**src/rtl/module_disp_scan_ctrl.sv**
```systemverilog
// Multiplexed N-digit 7-segment scan controller.
// Scans hex digits onto a shared segment bus with a blank interval at the start
// of every digit slot, optional leading-zero suppression, and a double-buffered
// display register that only changes on the frame wrap so a frame never tears.
`timescale 1ns/1ps

module module_disp_scan_ctrl #(
   parameter int N_DIGITS         = 4,
   parameter int TICK_DIV         = 27000,
   parameter int BLANK_CYC        = 16,
   parameter int ANODE_ACTIVE_LOW = 1,
   parameter int SEG_ACTIVE_LOW   = 1
) (
   input  logic                          i_clk,
   input  logic                          i_rst_n,
   input  logic                          i_en,
   input  logic                          i_load,
   input  logic [4*N_DIGITS-1:0]         i_digits,
   input  logic [N_DIGITS-1:0]           i_dp,
   input  logic                          i_blank_lz,
   output logic                          o_pending,
   output logic [N_DIGITS-1:0]           o_an,
   output logic [6:0]                    o_seg,
   output logic                          o_dp,
   output logic [$clog2(N_DIGITS)-1:0]   o_digit_idx,
   output logic                          o_frame_tick
);

   localparam int IDX_W = $clog2(N_DIGITS);
   localparam int CNT_W = $clog2(TICK_DIV);

   localparam logic [CNT_W-1:0] CNT_ONE        = CNT_W'(1);
   localparam logic [CNT_W-1:0] CNT_BLANK_LAST = CNT_W'(BLANK_CYC - 1);
   localparam logic [CNT_W-1:0] CNT_SLOT_LAST  = CNT_W'(TICK_DIV - 1);
   localparam logic [IDX_W-1:0] IDX_ONE        = IDX_W'(1);
   localparam logic [IDX_W-1:0] IDX_LAST       = IDX_W'(N_DIGITS - 1);

   // Inactive levels; an active level is obtained by XOR with the active-high pattern.
   localparam logic [N_DIGITS-1:0] AN_OFF  = (ANODE_ACTIVE_LOW != 0) ? {N_DIGITS{1'b1}} : {N_DIGITS{1'b0}};
   localparam logic [6:0]          SEG_OFF = (SEG_ACTIVE_LOW != 0) ? 7'h7F : 7'h00;
   localparam logic                DP_OFF  = (SEG_ACTIVE_LOW != 0);

   typedef enum logic [1:0] {
      ST_IDLE  = 2'd0,
      ST_BLANK = 2'd1,
      ST_DRIVE = 2'd2
   } state_t;

   state_t                  r_state, w_state_next;
   logic [CNT_W-1:0]        r_cnt, w_cnt_next;
   logic [IDX_W-1:0]        r_idx, w_idx_next;

   logic [4*N_DIGITS-1:0]   r_disp_dig, r_pend_dig;
   logic [N_DIGITS-1:0]     r_disp_dp, r_pend_dp;
   logic                    r_pending;
   logic                    r_frame_tick;

   logic [N_DIGITS-1:0]     r_an;
   logic [6:0]              r_seg;
   logic                    r_dp;

   logic [N_DIGITS-1:1]     w_empty;
   logic [N_DIGITS-1:0]     w_blank;
   logic                    w_above;
   logic                    w_wrap;
   logic                    w_lit;
   logic [3:0]              w_nib;
   logic [N_DIGITS-1:0]     w_an_hot;
   logic [N_DIGITS-1:0]     w_an_next;
   logic [6:0]              w_seg_next;
   logic                    w_dp_next;

   // Hex nibble to active-high {g,f,e,d,c,b,a}.
   function automatic logic [6:0] f_decode(input logic [3:0] nib);
      logic [6:0] seg;
      case (nib)
         4'h0:    seg = 7'h3F;
         4'h1:    seg = 7'h06;
         4'h2:    seg = 7'h5B;
         4'h3:    seg = 7'h4F;
         4'h4:    seg = 7'h66;
         4'h5:    seg = 7'h6D;
         4'h6:    seg = 7'h7D;
         4'h7:    seg = 7'h07;
         4'h8:    seg = 7'h7F;
         4'h9:    seg = 7'h6F;
         4'hA:    seg = 7'h77;
         4'hB:    seg = 7'h7C;
         4'hC:    seg = 7'h39;
         4'hD:    seg = 7'h5E;
         4'hE:    seg = 7'h79;
         default: seg = 7'h71;
      endcase
      return seg;
   endfunction

   // A digit is a suppression candidate when it shows zero with no decimal point.
   for (genvar gi = 1; gi < N_DIGITS; gi++) begin : g_empty
      assign w_empty[gi] = (r_disp_dig[4*gi +: 4] == 4'h0) && !r_disp_dp[gi];
   end

   // Leading-zero mask: walk down from the top digit while every digit so far is blanked.
   always_comb begin
      w_blank = '0;
      w_above = i_blank_lz;
      for (int k = N_DIGITS - 1; k >= 1; k--) begin
         if (w_above && w_empty[k]) begin
            w_blank[k] = 1'b1;
         end else begin
            w_above = 1'b0;
         end
      end
   end

   // Last DRIVE cycle of the top digit: the next edge starts a new frame.
   assign w_wrap = (r_state == ST_DRIVE) && i_en && (r_cnt == CNT_SLOT_LAST) && (r_idx == IDX_LAST);

   // Next-state, slot counter and digit index.
   always_comb begin
      w_state_next = r_state;
      w_cnt_next   = r_cnt;
      w_idx_next   = r_idx;
      if (!i_en) begin
         w_state_next = ST_IDLE;
         w_cnt_next   = '0;
         w_idx_next   = '0;
      end else begin
         case (r_state)
            ST_IDLE: begin
               w_state_next = ST_BLANK;
               w_cnt_next   = '0;
               w_idx_next   = '0;
            end
            ST_BLANK: begin
               w_cnt_next = r_cnt + CNT_ONE;
               if (r_cnt == CNT_BLANK_LAST) begin
                  w_state_next = ST_DRIVE;
               end
            end
            ST_DRIVE: begin
               if (r_cnt == CNT_SLOT_LAST) begin
                  w_state_next = ST_BLANK;
                  w_cnt_next   = '0;
                  w_idx_next   = (r_idx == IDX_LAST) ? '0 : r_idx + IDX_ONE;
               end else begin
                  w_cnt_next = r_cnt + CNT_ONE;
               end
            end
            default: begin
               w_state_next = ST_IDLE;
               w_cnt_next   = '0;
               w_idx_next   = '0;
            end
         endcase
      end
   end

   // Pin values for the upcoming cycle, derived from the next state so they can be registered.
   // The display register is stable whenever DRIVE is entered (it only changes on edges into BLANK).
   always_comb begin
      w_an_hot             = '0;
      w_an_hot[w_idx_next] = 1'b1;
      w_nib                = r_disp_dig[{w_idx_next, 2'b00} +: 4];
      w_lit                = (w_state_next == ST_DRIVE) && !w_blank[w_idx_next];
      w_an_next            = AN_OFF;
      w_seg_next           = SEG_OFF;
      w_dp_next            = DP_OFF;
      if (w_lit) begin
         w_an_next  = AN_OFF ^ w_an_hot;
         w_seg_next = SEG_OFF ^ f_decode(w_nib);
         w_dp_next  = DP_OFF ^ r_disp_dp[w_idx_next];
      end
   end

   // Scan state register.
   always_ff @(posedge i_clk) begin
      if (!i_rst_n) begin
         r_state <= ST_IDLE;
         r_cnt   <= '0;
         r_idx   <= '0;
      end else begin
         r_state <= w_state_next;
         r_cnt   <= w_cnt_next;
         r_idx   <= w_idx_next;
      end
   end

   // Double buffer: loads land in the pending buffer, move to the display on wrap (or at once when idle).
   always_ff @(posedge i_clk) begin
      if (!i_rst_n) begin
         r_disp_dig   <= '0;
         r_disp_dp    <= '0;
         r_pend_dig   <= '0;
         r_pend_dp    <= '0;
         r_pending    <= 1'b0;
         r_frame_tick <= 1'b0;
      end else begin
         r_frame_tick <= w_wrap;
         if (w_wrap) begin
            // A load arriving on the wrap cycle bypasses the buffer so it is not held a whole frame.
            if (i_load) begin
               r_disp_dig <= i_digits;
               r_disp_dp  <= i_dp;
            end else if (r_pending) begin
               r_disp_dig <= r_pend_dig;
               r_disp_dp  <= r_pend_dp;
            end
            r_pending <= 1'b0;
         end else begin
            if ((r_state == ST_IDLE) && r_pending) begin
               r_disp_dig <= r_pend_dig;
               r_disp_dp  <= r_pend_dp;
            end
            if (i_load) begin
               r_pend_dig <= i_digits;
               r_pend_dp  <= i_dp;
               r_pending  <= 1'b1;
            end else if (r_state == ST_IDLE) begin
               r_pending <= 1'b0;
            end
         end
      end
   end

   // Registered anode and segment pins.
   always_ff @(posedge i_clk) begin
      if (!i_rst_n) begin
         r_an  <= AN_OFF;
         r_seg <= SEG_OFF;
         r_dp  <= DP_OFF;
      end else begin
         r_an  <= w_an_next;
         r_seg <= w_seg_next;
         r_dp  <= w_dp_next;
      end
   end

   assign o_pending    = r_pending;
   assign o_an         = r_an;
   assign o_seg        = r_seg;
   assign o_dp         = r_dp;
   assign o_digit_idx  = r_idx;
   assign o_frame_tick = r_frame_tick;

endmodule

```
**config.mk**
```make
export PLATFORM = ihp-sg13g2
export DESIGN_NAME = module_disp_scan_ctrl
export DESIGN_NICKNAME = d
export VERILOG_FILES = /design/src/rtl/module_disp_scan_ctrl.sv
export SDC_FILE = /design/constraint.sdc
export NUM_CORES = 1
export LEC_CHECK = 0
export BUFFER_PORTS_ARGS = -buffer_cell sg13g2_buf_2
export CAP_MARGIN = 20
export CORE_ASPECT_RATIO = 1.1
export CORE_UTILIZATION = 55
export DETAILED_ROUTE_END_ITERATION = 8
export GPL_TIMING_DRIVEN = 0
export HOLD_SLACK_MARGIN = 0.03
export PLACE_DENSITY = 0.83
export REMOVE_ABC_BUFFERS = 1
export SLEW_MARGIN = 20
export SYNTH_ARGS = -nofsm -noshare
export SYNTH_HDL_FRONTEND = slang
export SYNTH_SLANG_ARGS = --single-unit
```
**constraint.sdc**
```tcl
create_clock -name i_clk -period 3.1 [get_ports i_clk]
set_input_delay 0.62 -clock i_clk [delete_from_list [all_inputs] [get_ports i_clk]]
set_output_delay 0.62 -clock i_clk [all_outputs]
set_load 0.05 [all_outputs]
```
==> results.py, run 1 <==
metrics = {
    "critical_path": {
        "arrival_ns": 2.47,
        "reg2reg_from": "r_cnt[13]",
        "path_class": "reg2reg",
        "crit_fanout": 8,
        "cp-end-kind": "flop",
        "r2r.worst_path.cells": 13,
        "critical_path_required_ns": 3.32,
        "reg2reg_to": "r_disp_dig[11]",
        "r2r_slack_ns": 0.85,
        "worstSetupStartpointType": "flop",
    },
    "layout": {
        "fill_cells": 600,
        "insertedDiodeCount": 0,
        "area_growth_pct": 19.43,
        "stdcell_count": 540,
        "drive_gt1_share_pct": 12.59,
        "finalNetCount": 560,
        "fin_area_sq_mm": 0.008207,
    },
    "logic_synthesis": {
        "avgSynthCellArea_sq_um": 17.40,
        "yosysSeqAreaShare_pct": 52.05,
        "yosysMostFrequentCell": "dfrbpq_1",
        "yosys_warnings": 1,
        "ys_seq_elements": 73,
        "netlist_area_sq_mm": 0.006871,
        "synthCells": 395,
        "yosysTopAreaCell": "dfrbpq_1",
        "yosys-top-cells-area": "dfrbpq_1 52%, mux2_1 6.3%, nand2_1 5.5%",
        "synth_top_area_share_pct": 52.05,
        "synthTopCellsByCount": "73 x dfrbpq_1, 52 x nand2_1, 36 x o21ai_1, 32 x and2_1, 31 x nand3_1",
        "synth.distinct_cells": 34,
        "ys.flop_type": "dfrbpq_1",
    },
    "clock_tree": {
        "cts_resized": 0,
        "clock_sinks": 73,
        "cts-hold-fix-buffers": 0,
        "tritoncts": "done",
        "clk_latency_ns": 0.34,
        "cts_setup_buffers": 0,
        "cts_root_buf": "buf_4",
        "h-tree-depth": 4,
        "clk_pin_slew_worst_paths_ns": 0.03,
        "cts_buffers": 17,
        "clock_path_buffers": 2,
    },
    "grt": {
        "grt.total_usage_pct": 7.747,
        "grt_pass1_wl_um": 18850,
        "grt_pass1_vias": 3090,
        "grt_max_degree": 17,
        "antenna_found_initial": 0,
        "grt_overflow": 0,
    },
    "timing": {
        "finalSetupViolCount": 0,
        "relSlewSlack_pct": 83.21,
        "drv_fanout": 1,
        "setup_slack_ns": 0.8540,
        "setup_tns_ns": 0,
        "hold_violations": 0,
        "worstMarginPinSlew_ns": 0.4211,
        "slew_viol_final": 0,
        "fin_crit_sh_pct": 72.45,
        "rsz0062_at_grt": "false",
        "layout_min_cycle_time_ns": 2.246,
        "clock_skew_ns": 0.007543,
        "fmax_ghz": 0.4452,
    },
    "place": {
        "dp.final_hpwl_um": 8749,
        "place_area_sq_mm": 0.007777,
        "port_buffers": 40,
        "post-place-cells": 516,
        "pre_cts_ws_ns": 0.7680,
        "place_congestion": 0.4648,
    },
    "min_path": {
        "hold_end": "r_cnt[0]",
        "min_path_type": "reg2reg",
        "min_from": "r_cnt[0]",
        "hold_depth": 1,
    },
    "route": {
        "first_iter_violations": 169,
        "wl_metal3_um": 4505,
        "routed-via-count": 2962,
        "dr.max_layer_used": "Metal4",
        "drt_pass1_iterations": 4,
        "wl_metal2_um": 6253,
        "via_per_inst": 5.485,
        "avgRoutedWirePerCell_um": 21.14,
        "route.detailed.drc": 0,
        "metal4_length_um": 658,
        "antenna_left": 0,
        "wl_um": 11420,
    },
    "floorplan": {
        "rows": 30,
        "start_util_pct": 57.12,
        "die_h_um": 152.2,
        "tap_cells": 0,
        "core-area_sq_mm": 0.01203,
        "die-width_um": 141.6,
        "die_area_sq_mm": 0.02155,
        "pin_count": 41,
    },
    "run_status": {
        "status": "complete, but fails checks",
        "failed_checks": "fanout limit",
    },
    "power_and_ir_drop": {
        "irDropWorstVdd_mv": 4.318,
        "static-leakage-power_nw": 279.1,
        "powerDensity_mw_per_mm2": 251.9,
    },
    "job": {
        "cap_viol_max_count": 0,
    },
}
==> area by class of cell <==
cell class / count / area (sq um) / area share (%)
sequential: 73 / 3576 / 43.58
multi-input combinational: 292 / 3045 / 37.10
timing repair buffer: 70 / 580.6 / 7.075
tie: 73 / 529.8 / 6.456
clock buffer: 17 / 391.9 / 4.776
inverter: 8 / 45.36 / 0.5527
clock inverter: 7 / 38.10 / 0.4643
==> metrics by stage <==
step | util, % | total power [mW] | hold slack [ns]
CTS | 68.22 | 2.081 | 0.3070
detailed placement | 64.65 | 1.436 | 0.2964
finish | 68.22 | 2.067 | 0.3103
global placement | 62.84 | 1.430 | 0.2856
global route | 68.22 | 2.142 | 0.3206
floorplan | - | 1.398 | 0.2662
==> state kept, by name, summed over array words and instances (netlist names) <==
signal and flops:
r_pend_dig 16, r_cnt 15, o_an 4, o_digit_idx 2, o_frame_tick 1, o_seg 7
r_pend_dp 4, o_dp 1, r_disp_dig 16, r_state 2, o_pending 1, r_disp_dp 4
==> critical path, cell delays in order, from the launching register on <==
cell	delay (ns)
dfrbpq_1	0.24
nand4_1	0.15
nor4_1	0.26
nand2_1	0.16
nor2_1	0.18
nand2_1	0.09
buf_1	0.17
buf_1	0.18
nand2_1	0.10
buf_1	0.16
buf_1	0.21
nand3_1	0.12
o21ai_1	0.06
nor2b_1	0.05
==> report_power, final <==
group / internal [mW] / total, mW / switching (mW)
Clock: 0.395 / 0.640 / 0.245
Combinational: 0.0593 / 0.123 / 0.0637
Sequential: 1.29 / 1.30 / 0.0139
Total: 1.74 / 2.07 / 0.323
==> layer usage <==
layer | up-vias | track usage, %
Metal1 | 1612 | -
Metal2 | 1265 | 19.78
Metal3 | 85 | 11.35
Metal4 | 0 | 0.7955
Metal5 | - | 0
==> layout by cell type (no fill, tap or decap), types with 11 or more instances in the layout <==
cell,instances
buf_1,30
buf_8,16
and2_1,32
nand3_1,31
inv_1,14
buf_2,40
dfrbpq_1,73
nand2_1,52
tiehi,73
nor2_1,25
nor2b_1,25
o21ai_1,36
a21oi_1,11
mux2_1,24
==> how the worst max path moves through the flow <==
stage                         start             end  cells after the start
after floorplan                i_en   r_disp_dig[0]                      7
after global placement         i_en   r_disp_dig[9]                      8
after detailed placement       i_en        o_seg[0]                     11
after CTS                 r_cnt[13]   r_disp_dig[8]                     13
after global routing      r_cnt[13]  r_disp_dig[11]                     13
final                     r_cnt[13]  r_disp_dig[11]                     13
==> kinds of logic (layout without fill, tap and decap cells) <==
family	after synthesis	count (layout)	share of synthesized area [%]
other	1	73	0.1056
DFF	73	73	52.05
AOI/OAI and AO/OA	51	51	6.917
buffers and inverters	29	102	3.538
xor gates and xnor gates	16	16	3.380
and+or+nand+nor	195	195	25.14
muxes	30	30	8.873
Note: power is estimated with default switching activity, not from simulation.
==> run 2: changes to the inputs <==
ABC_AREA = 1   (was not set)
CORE_UTILIZATION = 53   (was 55)
PLACE_DENSITY = 0.84   (was 0.83)
clock period = 1.85 ns   (was 3.1 ns; I/O delays follow)
==> run 2 against run 1 <==
Compared with the run above:
- the flow finishes with violations (fanout limit, setup timing)
- combinational power is 72% higher
- clock power is 72% higher
- global-route usage is 0.35 points higher
- flip-flop and latch count stayed put
- clock skew is 0.0020 ns higher
- sequential power is 68% higher
- synthesized cell count is 14% higher
- final cell count is 16% higher
- non-clock buffer count is 31 higher
==> results.py, run 2 <==
metrics = {
    "run_status": {
        "status": "complete, but fails checks",
        "failed_checks": "fanout limit, setup timing",
    },
    "logic_synthesis": {
        "yosys-top-cells-area": "dfrbpq_1 53%, a21oi_1 9.2%, o21ai_1 5.9%",
        "avgSynthCellArea_sq_um": 15.09,
        "synth.distinct_cells": 25,
        "ys_seq_elements": 73,
        "synthCells": 449,
        "netlist_area_sq_mm": 0.006775,
        "yosysMostFrequentCell": "dfrbpq_1",
        "synth_top_area_share_pct": 52.79,
        "yosysTopAreaCell": "dfrbpq_1",
        "ys.flop_type": "dfrbpq_1",
        "yosys_warnings": 1,
        "synthTopCellsByCount": "73 x dfrbpq_1, 69 x a21oi_1, 50 x nand2_1, 45 x inv_1, 44 x o21ai_1",
        "yosysSeqAreaShare_pct": 52.79,
    },
    "critical_path": {
        "critical_path_required_ns": 2.07,
        "crit_path_top_delay_cell": "dfrbpq_2",
        "crit_chain": "nand3_1 > nor2_2 > nand4_1 > buf_2 > nor2b_2 > inv_2 > nand2_2 > nand2_2 > inv_2 > nand2_2 > nand2_2 > nor2_2 > buf_8 > inv_8 > nand3_1 > nand2_1 > nand2_2 > nand2_2",
        "arrival_ns": 2.08,
        "path_class": "reg2reg",
        "max_stage_delay_ns": 0.19,
        "crit_fanout": 8,
        "cp-end-kind": "flop",
        "cp_num_buf_inv": 5,
        "crit_top_cell": "nand2_2",
        "critPathTopFamily": "simple AND/OR/NAND/NOR gates",
        "worstSetupStartpointType": "flop",
    },
    "floorplan": {
        "start_util_pct": 53.77,
        "tap_cells": 0,
        "die_area_sq_mm": 0.02193,
        "die_h_um": 153.6,
        "die-width_um": 142.8,
        "pin_count": 41,
        "rows": 31,
        "core-area_sq_mm": 0.01260,
    },
    "grt": {
        "antenna_found_initial": 0,
        "grt.total_usage_pct": 8.097,
        "grt_pass1_wl_um": 20190,
        "grt_pass1_vias": 3311,
        "grt_overflow": 0,
        "grt_max_degree": 17,
    },
    "power_and_ir_drop": {
        "power_mw": 3.503,
        "powerDensity_mw_per_mm2": 407.3,
        "static-leakage-power_nw": 296.7,
        "irDropWorstVdd_mv": 4.093,
    },
    "timing": {
        "fin_crit_sh_pct": 100.3,
        "layout_min_cycle_time_ns": 1.856,
        "slew_viol_final": 0,
        "hold_violations": 0,
        "worstMarginPinSlew_ns": 0.1956,
        "setup_slack_ns": -0.006207,
        "drv_fanout": 1,
        "rsz0062_at_grt": "true",
        "finalSetupViolCount": 1,
        "relSlewSlack_pct": 92.20,
        "clock_skew_ns": 0.009508,
        "fmax_ghz": 0.5387,
    },
    "layout": {
        "drive_gt1_share_pct": 23.16,
        "multiInputGateArea_sq_mm": 0.002807,
        "final_core_util_pct": 68.27,
        "insertedDiodeCount": 0,
        "finalNetCount": 646,
        "mostFrequentLayoutCells": "73 x tiehi, 67 x a21oi_1, 62 x dfrbpq_1",
        "layout_commonest_cell": "tiehi",
        "area_growth_pct": 26.97,
        "seq_area_sq_mm": 0.003596,
        "fill_cells": 627,
        "reg_top3": "r_disp_dig x16, r_pend_dig x16, r_cnt x15",
    },
    "place": {
        "pre_cts_ws_ns": -0.4947,
        "place_congestion": 0.4688,
        "dp.final_hpwl_um": 9478,
        "port_buffers": 40,
    },
    "clock_tree": {
        "clock_path_buffers": 2,
        "clk_latency_ns": 0.34,
        "clk_pin_slew_worst_paths_ns": 0.03,
        "cts_buffers": 17,
        "cts_root_buf": "buf_4",
        "clock_sinks": 73,
        "tritoncts": "done",
        "cts-hold-fix-buffers": 0,
        "h-tree-depth": 4,
    },
    "route": {
        "routed-via-count": 3588,
        "route.detailed.drc": 0,
        "wl_um": 13370,
        "drt_pass1_iterations": 5,
        "via_per_inst": 5.732,
        "avgRoutedWirePerCell_um": 21.36,
        "antenna_left": 0,
        "first_iter_violations": 268,
    },
    "job": {
        "cap_viol_max_count": 0,
    },
    "min_path": {
        "min_path_type": "in2reg",
    },
}
-- run 2: cell count changes in the layout (fill, tap and decap cells not counted), moves of 9 or more --
cell      change
mux2_1       -24
nor2_2       +12
dfrbpq_1     -11
nand2_1      -13
and2_1       -31
buf_2        +10
dfrbpq_2     +11
nand2_2      +29
inv_1        +35
a21oi_1      +56
buf_1        +13
xnor2_1       -9
nor3_1       +13
-- run 2: final timing paths --
kind / from / end / slack, ns / cells past startpoint
max: r_cnt[1] / o_seg[1] / -0.006 / 18
min: i_load / o_pending / 0.23 / 3
max reg2reg: r_cnt[1] / o_seg[1] / -0.006 / 18
min reg2reg: r_cnt[0] / r_cnt[0] / 0.27 / 1
-- run 2: tightest hold or removal path, stage by stage --
cell and delay (ns):
buf_2 0.07, a21oi_1 0.05, nor3_1 0.04
-- run 2: metal layers --
| metal | vias to the layer above | GRT usage (%) | wire, um |
|---|---|---|---|
| Metal1 | 1819 | - | - |
| Metal3 | 143 | 10.80 | 4902 |
| Metal2 | 1624 | 22.79 | 7809 |
| Metal4 | 2 | 0 | 646 |
| Metal5 | - | 0 | 10 |
-- run 2: area by class of cell --
class                   instances  area share (%)
clock buffers                  17           4.556
inverters                      51           3.628
tie cells                      73           6.159
multi-input cells             304           32.63
flip-flops and latches         73           41.81
clock inverters                 7          0.4429
repair buffers                101           10.78
-- run 2: what timing repair did --
item,in CTS,in global routing
gates resized for setup,11,45
endpoints found under the setup margin,27,25
setup buffers,5,25
pin swaps,5,23
-- run 2: power breakdown --
part | switching, mW | internal, mW
combinational | 0.127 | 0.0836
clock | 0.437 | 0.663
sequential | 0.0259 | 2.17
total | 0.590 | 2.91
-- run 2: cells by family after synthesis --
| group | after synthesis | share of synthesized area [%] |
|---|---|---|
| AOI/OAI and AO/OA | 117 | 15.91 |
| other | 1 | 0.1071 |
| buffers and inverters | 71 | 6.695 |
| xor gates and xnor gates | 3 | 0.6427 |
| and+or+nand+nor | 184 | 23.86 |
| DFF | 73 | 52.79 |
-- run 2: stage by stage --
step	cells	TNS, ns	hold slack, ns	area [sq um]
after floorplan	501	-10.70	0.2586	7136
after global placement	541	-27.83	0.2724	7499
after detailed placement	572	-7.284	0.2796	7724
after CTS	601	0	0.2110	8219
after global routing	626	-0.3385	0.1926	8602
final	626	-0.006207	0.2250	8602
==> run 3: changes to the inputs <==
ABC_AREA = not set   (was 1)
==> run 3 against run 2 <==
Compared with the run above:
- the run still ends with fanout limit, setup timing unresolved
- largest cell class unchanged
- clock-buffer cell count stayed put
- critical endpoint is now o_seg[5]
- sequential power is essentially flat
- flip-flop and latch count stayed put
- highest routed layer is now Metal4
- clock power barely moved
- combinational power rose by 11%
- non-clock buffer count decreased by 1
- total power grew 0.33%
==> results.py, run 3 (same netlist as run 1, synthesis figures left out) <==
metrics = {
    "timing": {
        "fmax_ghz": 0.5134,
        "drv_fanout": 1,
        "hold_violations": 0,
        "relSlewSlack_pct": 84.34,
        "setup_tns_ns": -0.4017,
        "layout_min_cycle_time_ns": 1.948,
        "hold_slack_ns": 0.2792,
        "finalSetupViolCount": 7,
        "rsz0062_at_grt": "true",
        "setup_slack_ns": -0.09761,
        "fin_crit_sh_pct": 105.3,
        "clock_skew_ns": 0.006768,
        "worstMarginPinSlew_ns": 0.3927,
        "slew_viol_final": 0,
    },
    "grt": {
        "antenna_found_initial": 0,
        "grt_overflow": 0,
        "grt.total_usage_pct": 7.837,
        "grt_pass1_vias": 3146,
        "grt_max_degree": 17,
        "grt_pass1_wl_um": 19560,
    },
    "floorplan": {
        "die-width_um": 143.6,
        "pin_count": 41,
        "die_h_um": 154.4,
        "die_area_sq_mm": 0.02217,
        "rows": 31,
        "start_util_pct": 54.29,
        "core-area_sq_mm": 0.01266,
        "tap_cells": 0,
    },
    "route": {
        "metal4_length_um": 742,
        "wl_um": 12720,
        "first_iter_violations": 371,
        "via_per_inst": 5.698,
        "route.detailed.drc": 0,
        "drt_pass1_iterations": 4,
        "routed-via-count": 3248,
        "wl_metal3_um": 4806,
        "antenna_left": 0,
        "dr.max_layer_used": "Metal4",
        "wl_metal2_um": 7171,
        "avgRoutedWirePerCell_um": 22.32,
    },
    "clock_tree": {
        "cts-hold-fix-buffers": 0,
        "cts_root_buf": "buf_4",
        "clk_pin_slew_worst_paths_ns": 0.03,
        "clk_latency_ns": 0.33,
        "h-tree-depth": 4,
        "clock_path_buffers": 2,
        "tritoncts": "done",
        "cts_buffers": 17,
        "clock_sinks": 73,
    },
    "layout": {
        "final_core_util_pct": 68.39,
        "drive_gt1_share_pct": 20.18,
        "mostFrequentLayoutCells": "73 x tiehi, 67 x dfrbpq_1, 52 x buf_2",
        "layout_commonest_cell": "tiehi",
        "insertedDiodeCount": 0,
        "reg_top3": "r_disp_dig x16, r_pend_dig x16, r_cnt x15",
        "finalNetCount": 590,
        "area_growth_pct": 25.96,
    },
    "critical_path": {
        "crit_fanout": 6,
        "reg2reg_to": "o_seg[5]",
        "path_class": "reg2reg",
        "r2r_slack_ns": -0.1,
        "reg2reg_from": "r_cnt[7]",
        "r2r.worst_path.cells": 14,
        "critical_path_required_ns": 2.05,
        "cp-end-kind": "flop",
        "arrival_ns": 2.15,
        "worstSetupStartpointType": "flop",
    },
    "power_and_ir_drop": {
        "irDropWorstVdd_mv": 2.987,
        "power_mw": 3.515,
        "static-leakage-power_nw": 306.3,
        "powerDensity_mw_per_mm2": 406.1,
    },
    "place": {
        "port_buffers": 40,
        "place_congestion": 0.4690,
        "pre_cts_ws_ns": -0.2904,
        "dp.final_hpwl_um": 8996,
    },
    "min_path": {
        "min_from": "i_load",
        "min_path_type": "in2reg",
        "hold_end": "o_pending",
        "hold_depth": 3,
    },
    "run_status": {
        "status": "complete, but fails checks",
        "failed_checks": "fanout limit, setup timing",
    },
    "job": {
        "cap_viol_max_count": 0,
    },
}
==> run 3: cell type report <==
cell class / count / area (sq um)
Fill cell: 579 / 4001
Sequential cell: 73 / 3587
Multi-Input combinational cell: 292 / 3119
Timing Repair Buffer: 100 / 943.5
Tie cell: 73 / 529.8
Clock buffer: 17 / 391.9
Inverter: 8 / 45.36
Clock inverter: 7 / 38.10
==> run 3: per-layer routing <==
| metal | up-vias | track usage [%] |
|---|---|---|
| Metal4 | 0 | 0.4486 |
| Metal1 | 1678 | - |
| Metal3 | 126 | 11.04 |
| Metal5 | - | 0 |
| Metal2 | 1444 | 20.88 |
==> run 3: through the flow <==
stage                     cell area [sq um]  std cells
after floorplan                        7196        446
after global routing                   8655        570
final                                  8655        570
after detailed placement               7769        515
after global placement                 7559        486
after CTS                              8386        554
==> run 3: worst max path at each step <==
| stage | from | endpoint | slack (ns) |
|---|---|---|---|
| 4_1_cts | r_cnt[12] | r_disp_dig[11] | -0.0008 |
| 3_3_place_gp | r_cnt[13] | r_disp_dig[11] | -0.90 |
| 3_5_place_dp | r_cnt[9] | o_seg[3] | -0.29 |
| 6_report | r_cnt[7] | o_seg[5] | -0.1 |
| 5_1_grt | r_cnt[7] | o_seg[5] | -0.21 |
| 2_1_floorplan | r_cnt[13] | r_disp_dig[0] | -0.19 |
==> run 3: worst max-delay path, stage by stage, from the launching register on <==
cell and delay, ns:
dfrbpq_2 0.19, nor4_2 0.20, and4_1 0.22, nand4_1 0.15, buf_1 0.10, nand3_1 0.05, buf_4 0.12, mux2_2 0.18
mux2_1 0.17, buf_1 0.09, buf_1 0.07, buf_1 0.06, nand2b_1 0.06, a21oi_2 0.06, o21ai_1 0.09
==> run 3: what timing repair did <==
item                                    CTS  global route
setup buffers                            15            23
cloned                                    0             0
endpoints found under the setup margin   27            48
gates resized for setup                  23            37
pin swaps                                 4            12
==> run 3: power by group <==
part / internal (mW) / total (mW) / switching (mW)
combinational: 0.114 / 0.235 / 0.121
clock: 0.662 / 1.09 / 0.432
sequential: 2.16 / 2.19 / 0.0239
total: 2.94 / 3.51 / 0.576
